`config.mk`:
```
export PLATFORM = ihp-sg13g2
export DESIGN_NAME = weight_stabilizer
export DESIGN_NICKNAME = d
export VERILOG_FILES = /design/src/rtl/weight_stabilizer.sv
export SDC_FILE = /design/constraint.sdc
export NUM_CORES = 1
export LEC_CHECK = 0
export ABC_AREA = 1
export ABC_CLOCK_PERIOD_IN_PS = 3300
export BUFFER_PORTS_ARGS = -buffer_cell sg13g2_buf_2
export CELL_PAD_IN_SITES_DETAIL_PLACEMENT = 0
export CELL_PAD_IN_SITES_GLOBAL_PLACEMENT = 2
export CORE_ASPECT_RATIO = 1.75
export CORE_MARGIN = 35
export CORE_UTILIZATION = 38
export CTS_CLUSTER_SIZE = 5
export DETAILED_ROUTE_END_ITERATION = 10
export PLACE_DENSITY_LB_ADDON = 0.08
export SLEW_MARGIN = 20
export SYNTH_ARGS = -nofsm -noshare
export SYNTH_HDL_FRONTEND = slang
export SYNTH_SLANG_ARGS = --single-unit
```
`constraint.sdc`:
```
create_clock -name clk -period 3.3 [get_ports clk]
set_input_delay 0.165 -clock clk [delete_from_list [all_inputs] [get_ports clk]]
set_output_delay 0.165 -clock clk [all_outputs]
set_load 0.02 [all_outputs]
```
`src/rtl/weight_stabilizer.sv`:
```
// Settle-and-accept stage between the load-cell driver and the display path.
// A reading is accepted once STABLE_N consecutive samples stay within +/-TOL
// of the first sample of the run; tare zeroes the scale at an accepted value.
module weight_stabilizer #(
  parameter int DATA_W   = 24,
  parameter int STABLE_N = 5,
  parameter int TOL      = 0,
  parameter int SEL_W    = 2
) (
  input  logic                     clk,
  input  logic                     reset,
  input  logic [DATA_W-1:0]        sample_in,
  input  logic                     sample_valid,
  input  logic                     tare,
  input  logic [SEL_W-1:0]         byte_sel,
  output logic signed [DATA_W-1:0] weight_out,
  output logic                     stable,
  output logic                     new_weight,
  output logic [7:0]               match_cnt,
  output logic [7:0]               byte_out
);

  localparam int NBYTES = (DATA_W + 7) / 8;
  localparam int XW     = 8 * NBYTES;

  localparam logic signed [DATA_W:0] TOL_X = (DATA_W + 1)'(TOL);
  localparam logic [7:0]             N_X   = 8'(STABLE_N);

  // Magnitude of a - b, widened by one bit so opposite-sign extremes never wrap.
  function automatic logic signed [DATA_W:0] abs_diff(
    input logic signed [DATA_W-1:0] a,
    input logic signed [DATA_W-1:0] b
  );
    logic signed [DATA_W:0] d;
    d = {a[DATA_W-1], a} - {b[DATA_W-1], b};
    return (d < 0) ? -d : d;
  endfunction

  // Net weight wraps modulo 2^DATA_W, matching the raw two's-complement range.
  function automatic logic signed [DATA_W-1:0] net_wrap(
    input logic signed [DATA_W-1:0] raw,
    input logic signed [DATA_W-1:0] offset
  );
    return raw - offset;
  endfunction

  logic signed [DATA_W-1:0] sample_s;
  logic signed [DATA_W-1:0] ref_p0,      ref_n;
  logic signed [DATA_W-1:0] accepted_p0, accepted_n;
  logic signed [DATA_W-1:0] offset_p0,   offset_n;
  logic signed [DATA_W-1:0] weight_p0,   weight_n;
  logic [7:0]               cnt_p0,      cnt_n;
  logic                     stable_p0,   stable_n;
  logic                     new_p0,      new_n;
  logic                     pending_p0,  pending_n;
  logic                     in_tol;
  logic                     accept;
  logic signed [XW-1:0]     weight_x;

  assign sample_s = sample_in;
  assign in_tol   = (abs_diff(sample_s, ref_p0) <= TOL_X);

  // Next-state: run tracking first, then tare applied to the post-sample state.
  always_comb begin
    ref_n      = ref_p0;
    accepted_n = accepted_p0;
    offset_n   = offset_p0;
    weight_n   = weight_p0;
    cnt_n      = cnt_p0;
    stable_n   = stable_p0;
    pending_n  = pending_p0;
    new_n      = 1'b0;
    accept     = 1'b0;

    if (sample_valid) begin
      if ((cnt_p0 == 8'd0) || !in_tol) begin
        // New run anchored at this sample; ref stays put while the run holds.
        ref_n    = sample_s;
        cnt_n    = 8'd1;
        stable_n = 1'b0;
        accept   = (N_X == 8'd1);
      end else if (cnt_p0 < N_X) begin
        cnt_n  = cnt_p0 + 8'd1;
        accept = (cnt_n == N_X);
      end
    end

    if (accept) begin
      accepted_n = sample_s;
      stable_n   = 1'b1;
      new_n      = 1'b1;
      if (pending_p0 || tare) begin
        offset_n  = sample_s;
        weight_n  = '0;
        pending_n = 1'b0;
      end else begin
        weight_n = net_wrap(sample_s, offset_p0);
      end
    end else if (tare) begin
      if (stable_n) begin
        offset_n = accepted_p0;
        weight_n = '0;
        new_n    = 1'b1;
      end else begin
        pending_n = 1'b1;
      end
    end
  end

  // State register; reset clears every tracking and data register.
  always_ff @(posedge clk) begin
    if (reset) begin
      ref_p0      <= '0;
      accepted_p0 <= '0;
      offset_p0   <= '0;
      weight_p0   <= '0;
      cnt_p0      <= '0;
      stable_p0   <= 1'b0;
      new_p0      <= 1'b0;
      pending_p0  <= 1'b0;
    end else begin
      ref_p0      <= ref_n;
      accepted_p0 <= accepted_n;
      offset_p0   <= offset_n;
      weight_p0   <= weight_n;
      cnt_p0      <= cnt_n;
      stable_p0   <= stable_n;
      new_p0      <= new_n;
      pending_p0  <= pending_n;
    end
  end

  assign weight_out = weight_p0;
  assign stable     = stable_p0;
  assign new_weight = new_p0;
  assign match_cnt  = cnt_p0;

  // Sign-extend to whole bytes so a partial top byte carries the sign.
  assign weight_x = XW'(weight_p0);

  // Byte view for display drivers; out-of-range selectors read as zero.
  always_comb begin
    byte_out = 8'h00;
    for (int i = 0; i < NBYTES; i++) begin
      if (int'(byte_sel) == i) byte_out = weight_x[8*i +: 8];
    end
  end

endmodule

```
==> reports/qor.txt, run 1 <==
Status = complete, but fails checks
Failing checks = fanout limit
Die Span Y = 314 um
Max-fanout violation count = 1
Clock group share of total power = 35.3%
Slew @ Worst Pin = 0.316 ns
Final min period = 3.02 ns
Finish-stage setup viols = 0
Layout Utilization = 46.3%
Fin Setup TNS = 0 ns
Comb power frac = 8.8%
Worst vdd ir = 3.01 mV
CP Data Arrival Time = 3.20 ns
Worst skew pair latency = 0.30 ns
Period utilization = 91.4%
CP max stage delay = 0.20 ns
CP required = 3.48 ns
Final WL = 30100 um
Max cap viols = 0
Final Net Count = 1252
Synth area leader = dfrbpq_1
Root Driver = buf_8
Final Instance Area = 0.0154 mm^2
Hold Vio Cnt, Final = 0
Hold-fix buffers, CTS = 0
Placed inst area = 0.0144 mm^2
I/O Buffers = 71
Antenna viol nets, final = 0
PwrDens = 208 mW/mm^2
TritonCTS clock tree = done
Synth area leaders = dfrbpq_1, nand2_1, nor2_1, a21oi_1, nand3_1
CP max FO = 8
RSZ-0062 raised after global routing = no
Clk_skew = 0.00786 ns
Slew Limit Headroom = 87.4%
Overflow after GRT = 0
Avg Vias per Cell = 5.31
Switch Pwr = 593 uW
Post-synth cell types = 33
Antenna violations before repair = 0
Post-synth top area share = 40.4%
Tapcells = 0
DR WL/cell = 24.6 um
GRT Total Usage = 6.13%
Sequential area share after synthesis = 40.4%
Global-route wire length before repair = 45900 um
Leak = 1150 nW
Vias in the first global route = 6683
Initial Util = 39.1%
Crit path kind = reg -> reg
CTS max path bufs = 2
TritonRoute pass-1 iters = 4
Syn Inst Count = 998
TritonCTS Buffers = 17
Critical-path top delay cell = dfrbpq_1
Reg power frac = 55.8%
Syn_area_per_cell = 13.0 um^2
Flops & latches, synth = 107
CP Launch Type = flop
H-tree depth = 4
Die ar. = 0.0659 mm^2
Slew Limit Fails = 0
IO Count = 72
Internal = 2.61 mW
Clk pin slew, worst setup/hold paths = 0.03 ns
Area growth from synthesis to layout = 18.4%
# diodes = 0
Mapped cell area = 0.0130 mm^2
HPWL Detailed = 25000 um
Clk sinks = 107
Post-layout power = 3.20 mW
Highest Clock Rate = 0.332 GHz
Die W = 210 um
Core Region = 0.0331 mm^2
Yosys warning count = 1
Detailed Route Iter0 Violations = 283
Via count = 6509
Worst hold path type = in -> reg
Hold Slack = 0.0524 ns
Crit-path most repeated cell = nand2_2
Switch share = 18.5%
DR DRC count = 0
Rows = 63
Fraction of layout cells with a size suffix above 1 = 15.9%
Crit path capture type = flop
Largest net degree at the start of global routing = 17
Placer Congestion = 0.498
==> final cells by class <==
type / instances / area, um^2
tie: 107 / 777
fill: 2185 / 17800
sequential: 107 / 5240
inverter: 89 / 512
timing repair buffer: 143 / 1270
clock buffer: 17 / 749
clock inverter: 5 / 27.2
multi-input combinational: 757 / 6790
==> cell usage in the layout (no fill, tap or decap) <==
cell type	count
xor2_1	8
tiehi	107
a21o_1	2
nor2_2	4
dfrbpq_1	107
nand2_2	44
nand3_1	76
nand2b_1	25
inv_2	2
nand4_1	7
inv_4	2
nor2b_1	47
buf_16	16
nor3_1	12
a21oi_1	79
and2_1	2
inv_8	1
o21ai_1	33
nor4_1	2
buf_1	46
nor2b_2	20
xnor2_1	32
buf_4	5
or2_1	1
nand3b_1	12
nor2_1	140
buf_8	3
buf_2	90
a22oi_1	9
nand2b_2	6
a21oi_2	2
nand2_1	190
inv_1	89
and3_1	4
==> synth_stat cells <==
library cell	count
a21o_1	2
a21oi_1	80
a21oi_2	1
a22oi_1	9
and2_1	2
and3_1	4
buf_1	23
buf_2	9
buf_4	6
buf_8	6
dfrbpq_1	107
inv_1	85
inv_2	2
inv_4	1
inv_8	1
nand2_1	199
nand2_2	35
nand2b_1	25
nand2b_2	6
nand3_1	76
nand3b_1	12
nand4_1	7
nor2_1	142
nor2_2	2
nor2b_1	47
nor2b_2	20
nor3_1	12
nor4_1	2
o21ai_1	33
or2_1	1
tiehi	1
xnor2_1	32
xor2_1	8
==> sequential cells by signal, indices dropped and copies added (netlist names) <==
signal	flops
new_weight	1
accepted_p0	24
ref_p0	24
match_cnt	8
offset_p0	24
stable	1
weight_out	24
pending_p0	1
==> critical path: cells and delay by family (launching register included) <==
family | cells | cell delay (ns)
buf+inv | 5 | 0.47
flops | 1 | 0.20
simple gates | 30 | 2.21
==> metrics by stage <==
| step | instances | setup WS [ns] |
|---|---|---|
| floorplan | 1104 | 0.664 |
| global placement | 1189 | -0.0103 |
| detailed placement | 1189 | -0.0299 |
| CTS | 1211 | 0.0373 |
| global route | 1225 | 0.00130 |
| finish | 1225 | 0.284 |
==> power groups by stage <==
stage | sequential (mW) | combinational (mW) | clock, mW
final | 1.79 | 0.283 | 1.13
after global routing | 1.79 | 0.320 | 1.21
after floorplan | 1.80 | 0.202 | 0
after detailed placement | 1.80 | 0.276 | 0
after CTS | 1.79 | 0.278 | 1.16
after global placement | 1.80 | 0.277 | 0
==> path summary, 6_finish.rpt <==
check,start,to,slack [ns],cells after the start
max,ref_p0[3]$_SDFFE_PP0P_,offset_p0[10]$_SDFFE_PP0P_,0.28,35
min,reset,accepted_p0[0]$_SDFFE_PP0P_,0.05,2
max reg2reg,ref_p0[3]$_SDFFE_PP0P_,offset_p0[10]$_SDFFE_PP0P_,0.28,35
min reg2reg,ref_p0[12]$_SDFFE_PP0P_,ref_p0[12]$_SDFFE_PP0P_,0.30,2
==> metal layers <==
metal	global-route usage, %	vias up	routed length, um	part of all wire (%)
Metal3	8.69	61	11700	39
Metal1	-	3593	-	-
Metal4	0	0	531	1.8
Metal2	16.7	2855	17900	60
Metal5	0	-	0	0
==> cells by family (layout without fill, tap and decap cells) <==
| family | count (synthesis) | count (layout) | synth area share (%) |
|---|---|---|---|
| simple gates | 592 | 592 | 38.5 |
| buf+inv | 133 | 254 | 7.58 |
| compound gates | 125 | 125 | 8.96 |
| flops | 107 | 107 | 40.4 |
| xor+xnor | 40 | 40 | 4.48 |
| other cells | 1 | 107 | 0.0559 |
==> timing repair <==
item / CTS / global route
pin swaps: 0 / 11
gates resized for setup: 1 / 29
setup buffers: 0 / 14
endpoints found under the setup margin: 1 / 74
cloned: 0 / 0
(Power assumes the default switching activity.)
==> inputs of run 2 (changes only) <==
Settings changed: RECOVER_POWER set to 25.
==> run 2 against run 1 <==
- combinational power about the same
- core utilization down 0.20 points
- global-route usage unchanged
- the run still ends with fanout limit unresolved
==> reports/qor.txt, run 2 (synthesis gave the netlist of run 1 again) <==
Status = complete, but fails checks
Failing checks = fanout limit
Final Net Count = 1252
Crit-path most repeated cell = nand2_2
CP Data Arrival Time = 3.21 ns
Largest net degree at the start of global routing = 17
Slew Limit Headroom = 87.6%
TritonCTS clock tree = done
Die W = 210 um
Clock group share of total power = 35.3%
Reg2Reg Depth = 35
Placer Congestion = 0.498
Die ar. = 0.0659 mm^2
Most frequent cells in the layout = nand2_1, nor2_1, dfrbpq_1, tiehi, inv_1
CP max stage delay = 0.20 ns
CP max FO = 8
Critical-path top delay cell = dfrbpq_1
Vias in the first global route = 6683
Hold Vio Cnt, Final = 0
Leak = 1150 nW
Internal = 2.61 mW
Antenna viol nets, final = 0
Worst vdd ir = 3.04 mV
RSZ-0062 raised after global routing = no
Die Span Y = 314 um
Antenna violations before repair = 0
CTS max path bufs = 2
Rows = 63
Highest Clock Rate = 0.330 GHz
Crit path capture type = flop
Overflow after GRT = 0
Clk pin slew, worst setup/hold paths = 0.03 ns
H-tree depth = 4
Slew Limit Fails = 0
Max cap viols = 0
Layout Utilization = 46.1%
Final min period = 3.03 ns
Initial Util = 39.1%
# diodes = 0
Global-route wire length before repair = 45900 um
Reg power frac = 55.9%
Clk_skew = 0.00857 ns
R2r startpoint = ref_p0[3]$_SDFFE_PP0P_
Slew @ Worst Pin = 0.311 ns
GRT Total Usage = 6.13%
Tapcells = 0
Hold Slack = 0.0546 ns
Crit path kind = reg -> reg
Switch Pwr = 591 uW
Detailed Route Iter0 Violations = 307
Period utilization = 91.7%
Reg2reg end = offset_p0[10]$_SDFFE_PP0P_
DR DRC count = 0
Hold-fix buffers, CTS = 0
Final WL = 30100 um
CP Launch Type = flop
Hold path startpoint = reset
Root Driver = buf_8
PwrDens = 209 mW/mm^2
Fin Setup TNS = 0 ns
Clk sinks = 107
IO Count = 72
Hold path depth = 2
I/O Buffers = 71
Comb power frac = 8.8%
Area growth from synthesis to layout = 17.9%
Fraction of layout cells with a size suffix above 1 = 12.9%
Finish-stage setup viols = 0
HPWL Detailed = 25000 um
Most common cell after layout, fill and taps aside = nand2_1
Worst Hold End = accepted_p0[0]$_SDFFE_PP0P_
Switch share = 18.5%
Avg Vias per Cell = 5.34
TritonRoute pass-1 iters = 4
Worst skew pair latency = 0.30 ns
Via count = 6545
Max-fanout violation count = 1
Worst hold path type = in -> reg
TritonCTS Buffers = 17
CP required = 3.48 ns
R2R setup slack = 0.27 ns
Core Region = 0.0331 mm^2
DR WL/cell = 24.6 um
==> run 2: cell types whose count changed in the layout (fill, tap and decap cells not counted) <==
| cell | before | now |
|---|---|---|
| buf_1 | 46 | 83 |
| buf_2 | 90 | 53 |
==> run 2: worst max-delay path by stage <==
stage,from,endpoint,slack (ns)
6_report,ref_p0[3]$_SDFFE_PP0P_,offset_p0[10]$_SDFFE_PP0P_,0.27
4_1_cts,offset_p0[1]$_SDFFE_PP0P_,weight_out[22]$_SDFFE_PP0P_,0.04
3_5_place_dp,sample_in[1],weight_out[22]$_SDFFE_PP0P_,-0.03
2_1_floorplan,sample_in[3],offset_p0[7]$_SDFFE_PP0P_,0.66
3_3_place_gp,sample_in[1],weight_out[22]$_SDFFE_PP0P_,-0.01
5_1_grt,offset_p0[1]$_SDFFE_PP0P_,weight_out[22]$_SDFFE_PP0P_,0.001
==> run 2: worst max-delay path: cells and delay by family, from the launching register on <==
kind	cells	cell delay, ns
flip-flops	1	0.20
AND/OR/NAND/NOR	30	2.22
buffers and inverters	5	0.47
==> run 2: area by class of cell <==
type / count / area [um^2]
Inverter: 89 / 512
Clock inverter: 5 / 27.2
Multi-Input combinational cell: 757 / 6790
Timing Repair Buffer: 143 / 1200
Tie cell: 107 / 777
Fill cell: 2199 / 17900
Clock buffer: 17 / 749
Sequential cell: 107 / 5240
==> run 2: power by group through the flow <==
| stage | Combinational, mW | Clock [mW] | Sequential (mW) |
|---|---|---|---|
| final | 0.283 | 1.13 | 1.79 |
| after global routing | 0.320 | 1.21 | 1.79 |
| after CTS | 0.278 | 1.16 | 1.79 |
| after detailed placement | 0.276 | 0 | 1.80 |
| after global placement | 0.277 | 0 | 1.80 |
| after floorplan | 0.202 | 0 | 1.80 |
==> run 2: repair_timing <==
item	in CTS	in global routing
resized for setup	1	29
setup endpoints to repair	1	74
pin swaps	0	11
setup buffers	0	14
==> run 2: per-layer routing <==
| metal | global-route usage [%] | wire, um |
|---|---|---|
| Metal2 | 16.7 | 17900 |
| Metal3 | 8.69 | 11700 |
| Metal5 | 0 | 0 |
| Metal4 | 0 | 565 |
==> run 2: stage by stage <==
stage	power (mW)	instances	worst slack, ns	cell area, um^2
6_report	3.20	1225	0.273	15300
5_1_grt	3.32	1225	0.00130	15300
4_1_cts	3.23	1211	0.0373	15200
3_5_place_dp	2.08	1189	-0.0299	14400
3_3_place_gp	2.08	1189	-0.0103	14400
2_1_floorplan	2.00	1104	0.664	13700
==> inputs of run 3 (changes only) <==
Settings changed: ABC_AREA 1 to unset, CORE_UTILIZATION 38 to 39, HOLD_SLACK_MARGIN set to 0.12.
==> run 3 against run 2 <==
- the flow still finishes with violations (fanout limit)
- combinational power shrank 2%
- synthesized area grew 2.0%
- sequential share of layout area grew 0.053 points
- critical endpoint is now offset_p0[12]$_SDFFE_PP0P_
- sequential power is essentially flat
- critical path depth shrank 17
- non-clock buffer count grew 1
- clock power is essentially flat
- via count shrank 2.5%
- clock-buffer cell count is the same
- cell count shrank 9.0%
==> reports/qor.txt, run 3 <==
R2r startpoint = ref_p0[3]$_SDFFE_PP0P_
Post-synth cell types = 33
Worst hold path type = in -> reg
Die W = 209 um
Placer Congestion = 0.518
Antenna viol nets, final = 0
HPWL Detailed = 24900 um
Crit path kind = in -> reg
H-tree depth = 4
Hold Vio Cnt, Final = 0
Flops & latches, synth = 107
# diodes = 0
I/O Buffers = 71
Final min period = 3.01 ns
Placed inst area = 0.0143 mm^2
Mapped cell area = 0.0132 mm^2
Synth area leaders = dfrbpq_1, nand2_1, a21oi_1, mux2_1, nor2b_1
Period utilization = 91.2%
Clk_skew = 0.00270 ns
Worst vdd ir = 4.06 mV
Overflow after GRT = 0
Final WL = 30600 um
Worst Hold End = accepted_p0[5]$_SDFFE_PP0P_
Root Driver = buf_8
Top-count cell post-synth = dfrbpq_1
Via count = 6383
Hold path depth = 3
TritonRoute pass-1 iters = 5
Final Net Count = 1142
Syn Inst Count = 912
Die Span Y = 314 um
Yosys warning count = 1
Leak = 1160 nW
GRT Total Usage = 6.24%
Slew Limit Fails = 0
Die ar. = 0.0656 mm^2
Synth area leader = dfrbpq_1
CP Launch Type = primary input
RSZ-0062 raised after global routing = no
DR DRC count = 0
TritonCTS Buffers = 17
Post-Layout Cell Count = 1115
Finish-stage setup viols = 0
TritonCTS clock tree = done
Crit path capture type = flop
Vias in the first global route = 6424
Status = complete, but fails checks
Antenna violations before repair = 0
Max-fanout violation count = 1
Highest Clock Rate = 0.332 GHz
R2R setup slack = 0.41 ns
Reg2reg end = offset_p0[12]$_SDFFE_PP0P_
Failing checks = fanout limit
Rows = 63
Detailed Route Iter0 Violations = 336
CP Data Arrival Time = 3.19 ns
Core Region = 0.0330 mm^2
CTS max path bufs = 2
Setup crit start = sample_in[2]
Global-route wire length before repair = 46100 um
Slew @ Worst Pin = 0.561 ns
CP required = 3.49 ns
Sequential area share after synthesis = 39.6%
Hold path startpoint = sample_in[5]
Avg Vias per Cell = 5.72
Largest net degree at the start of global routing = 17
DR WL/cell = 27.4 um
Top post-synthesis cells by count = dfrbpq_1, nand2_1, a21oi_1
Syn_area_per_cell = 14.5 um^2
IO Count = 72
PwrDens = 209 mW/mm^2
Clk sinks = 107
Worst skew pair latency = 0.30 ns
Clk pin slew, worst setup/hold paths = 0.03 ns
Post-synth top area share = 39.6%
Inst Count DP = 1074
Max cap viols = 0
Tapcells = 0
Fin Setup TNS = 0 ns
Fraction of layout cells with a size suffix above 1 = 5.47%
Initial Util = 40.0%
Slew Limit Headroom = 77.6%
Most used DFF post-synth = dfrbpq_1
CP max FO = 8
Reg2Reg Depth = 16
Final Instance Area = 0.0153 mm^2
Most frequent cells in the layout = dfrbpq_1, tiehi, nand2_1, buf_1, a21oi_1
Area growth from synthesis to layout = 15.5%
run 3: cell count changes in the layout (fill, tap and decap cells not counted), moves of 18 or more:
cell           before  now
o21ai_1            33   55
mux2_1              0   41
nor2b_2            20    0
dlygate4sd3_1       0   18
a22oi_1             9   30
nor2_1            140   72
nand3_1            76   25
and2_1              2   31
nand2_1           190  105
inv_1              89   41
nand2_2            44    0
run 3: timing repair:
action	in CTS	in global routing
setup buffers	0	1
endpoints found under the hold margin	17	0
hold buffers	18	0
setup endpoints to repair	0	24
resized for setup	0	2
run 3: worst max-delay path by stage:
stage | cells after the start | to
after floorplan | 18 | offset_p0[14]$_SDFFE_PP0P_
after global placement | 15 | offset_p0[11]$_SDFFE_PP0P_
after detailed placement | 15 | offset_p0[6]$_SDFFE_PP0P_
after CTS | 16 | offset_p0[5]$_SDFFE_PP0P_
after global routing | 16 | match_cnt[6]$_SDFFE_PP0P_
final | 18 | offset_p0[12]$_SDFFE_PP0P_
run 3: per-layer routing:
metal	wire length, um	up-vias	track usage [%]
Metal1	-	3469	-
Metal2	17100	2845	16.3
Metal3	12800	69	9.40
Metal4	640	0	0
Metal5	0	-	0
run 3: cell type report:
cell class | instances | area [um^2]
Clock inverter | 5 | 27.2
Inverter | 36 | 196
Sequential cell | 107 | 5240
Multi-Input combinational cell | 699 | 7000
Tie cell | 107 | 777
Timing Repair Buffer | 144 | 1280
Fill cell | 2112 | 17800
Clock buffer | 17 | 749
run 3: critical path: stages:
cell	delay, ns
dlygate4sd3_1	0.34
buf_2	0.11
xor2_1	0.17
nor3_2	0.06
a221oi_1	0.26
buf_1	0.20
or3_1	0.13
nand4_1	0.10
a21oi_1	0.09
nand4_1	0.12
nor4_1	0.22
and4_1	0.23
and4_1	0.25
buf_1	0.25
buf_2	0.21
nand2_1	0.08
a21oi_1	0.10
mux2_1	0.12
run 3: where the power goes:
group          internal (mW)  switching, mW  total [mW]
registers               1.77         0.0109        1.78
clock network          0.731          0.396        1.13
logic                  0.110          0.167       0.277
total                   2.62          0.573        3.19
run 3: cell families after synthesis:
| family | count (synthesis) | share of synthesized area, % |
|---|---|---|
| AND/OR/NAND/NOR | 411 | 26.9 |
| other | 1 | 0.0549 |
| XOR/XNOR | 54 | 5.93 |
| buffers and inverters | 105 | 7.41 |
| AO/OA/AOI/OAI | 193 | 14.5 |
| flip-flops | 107 | 39.6 |
| multiplexers | 41 | 5.62 |
run 3: through the flow:
| stage | power, mW | worst slack [ns] | hold slack, ns | utilization [%] |
|---|---|---|---|---|
| 4_1_cts | 3.22 | 0.233 | 0.127 | 46.4 |
| 6_report | 3.19 | 0.290 | 0.144 | 46.2 |
| 3_5_place_dp | 2.06 | 0.245 | 0.281 | 43.2 |
| 2_1_floorplan | 2.00 | 1.02 | 0.277 | - |
| 3_3_place_gp | 2.07 | 0.280 | 0.279 | 43.2 |
| 5_1_grt | 3.31 | 0.0312 | 0.133 | 46.2 |
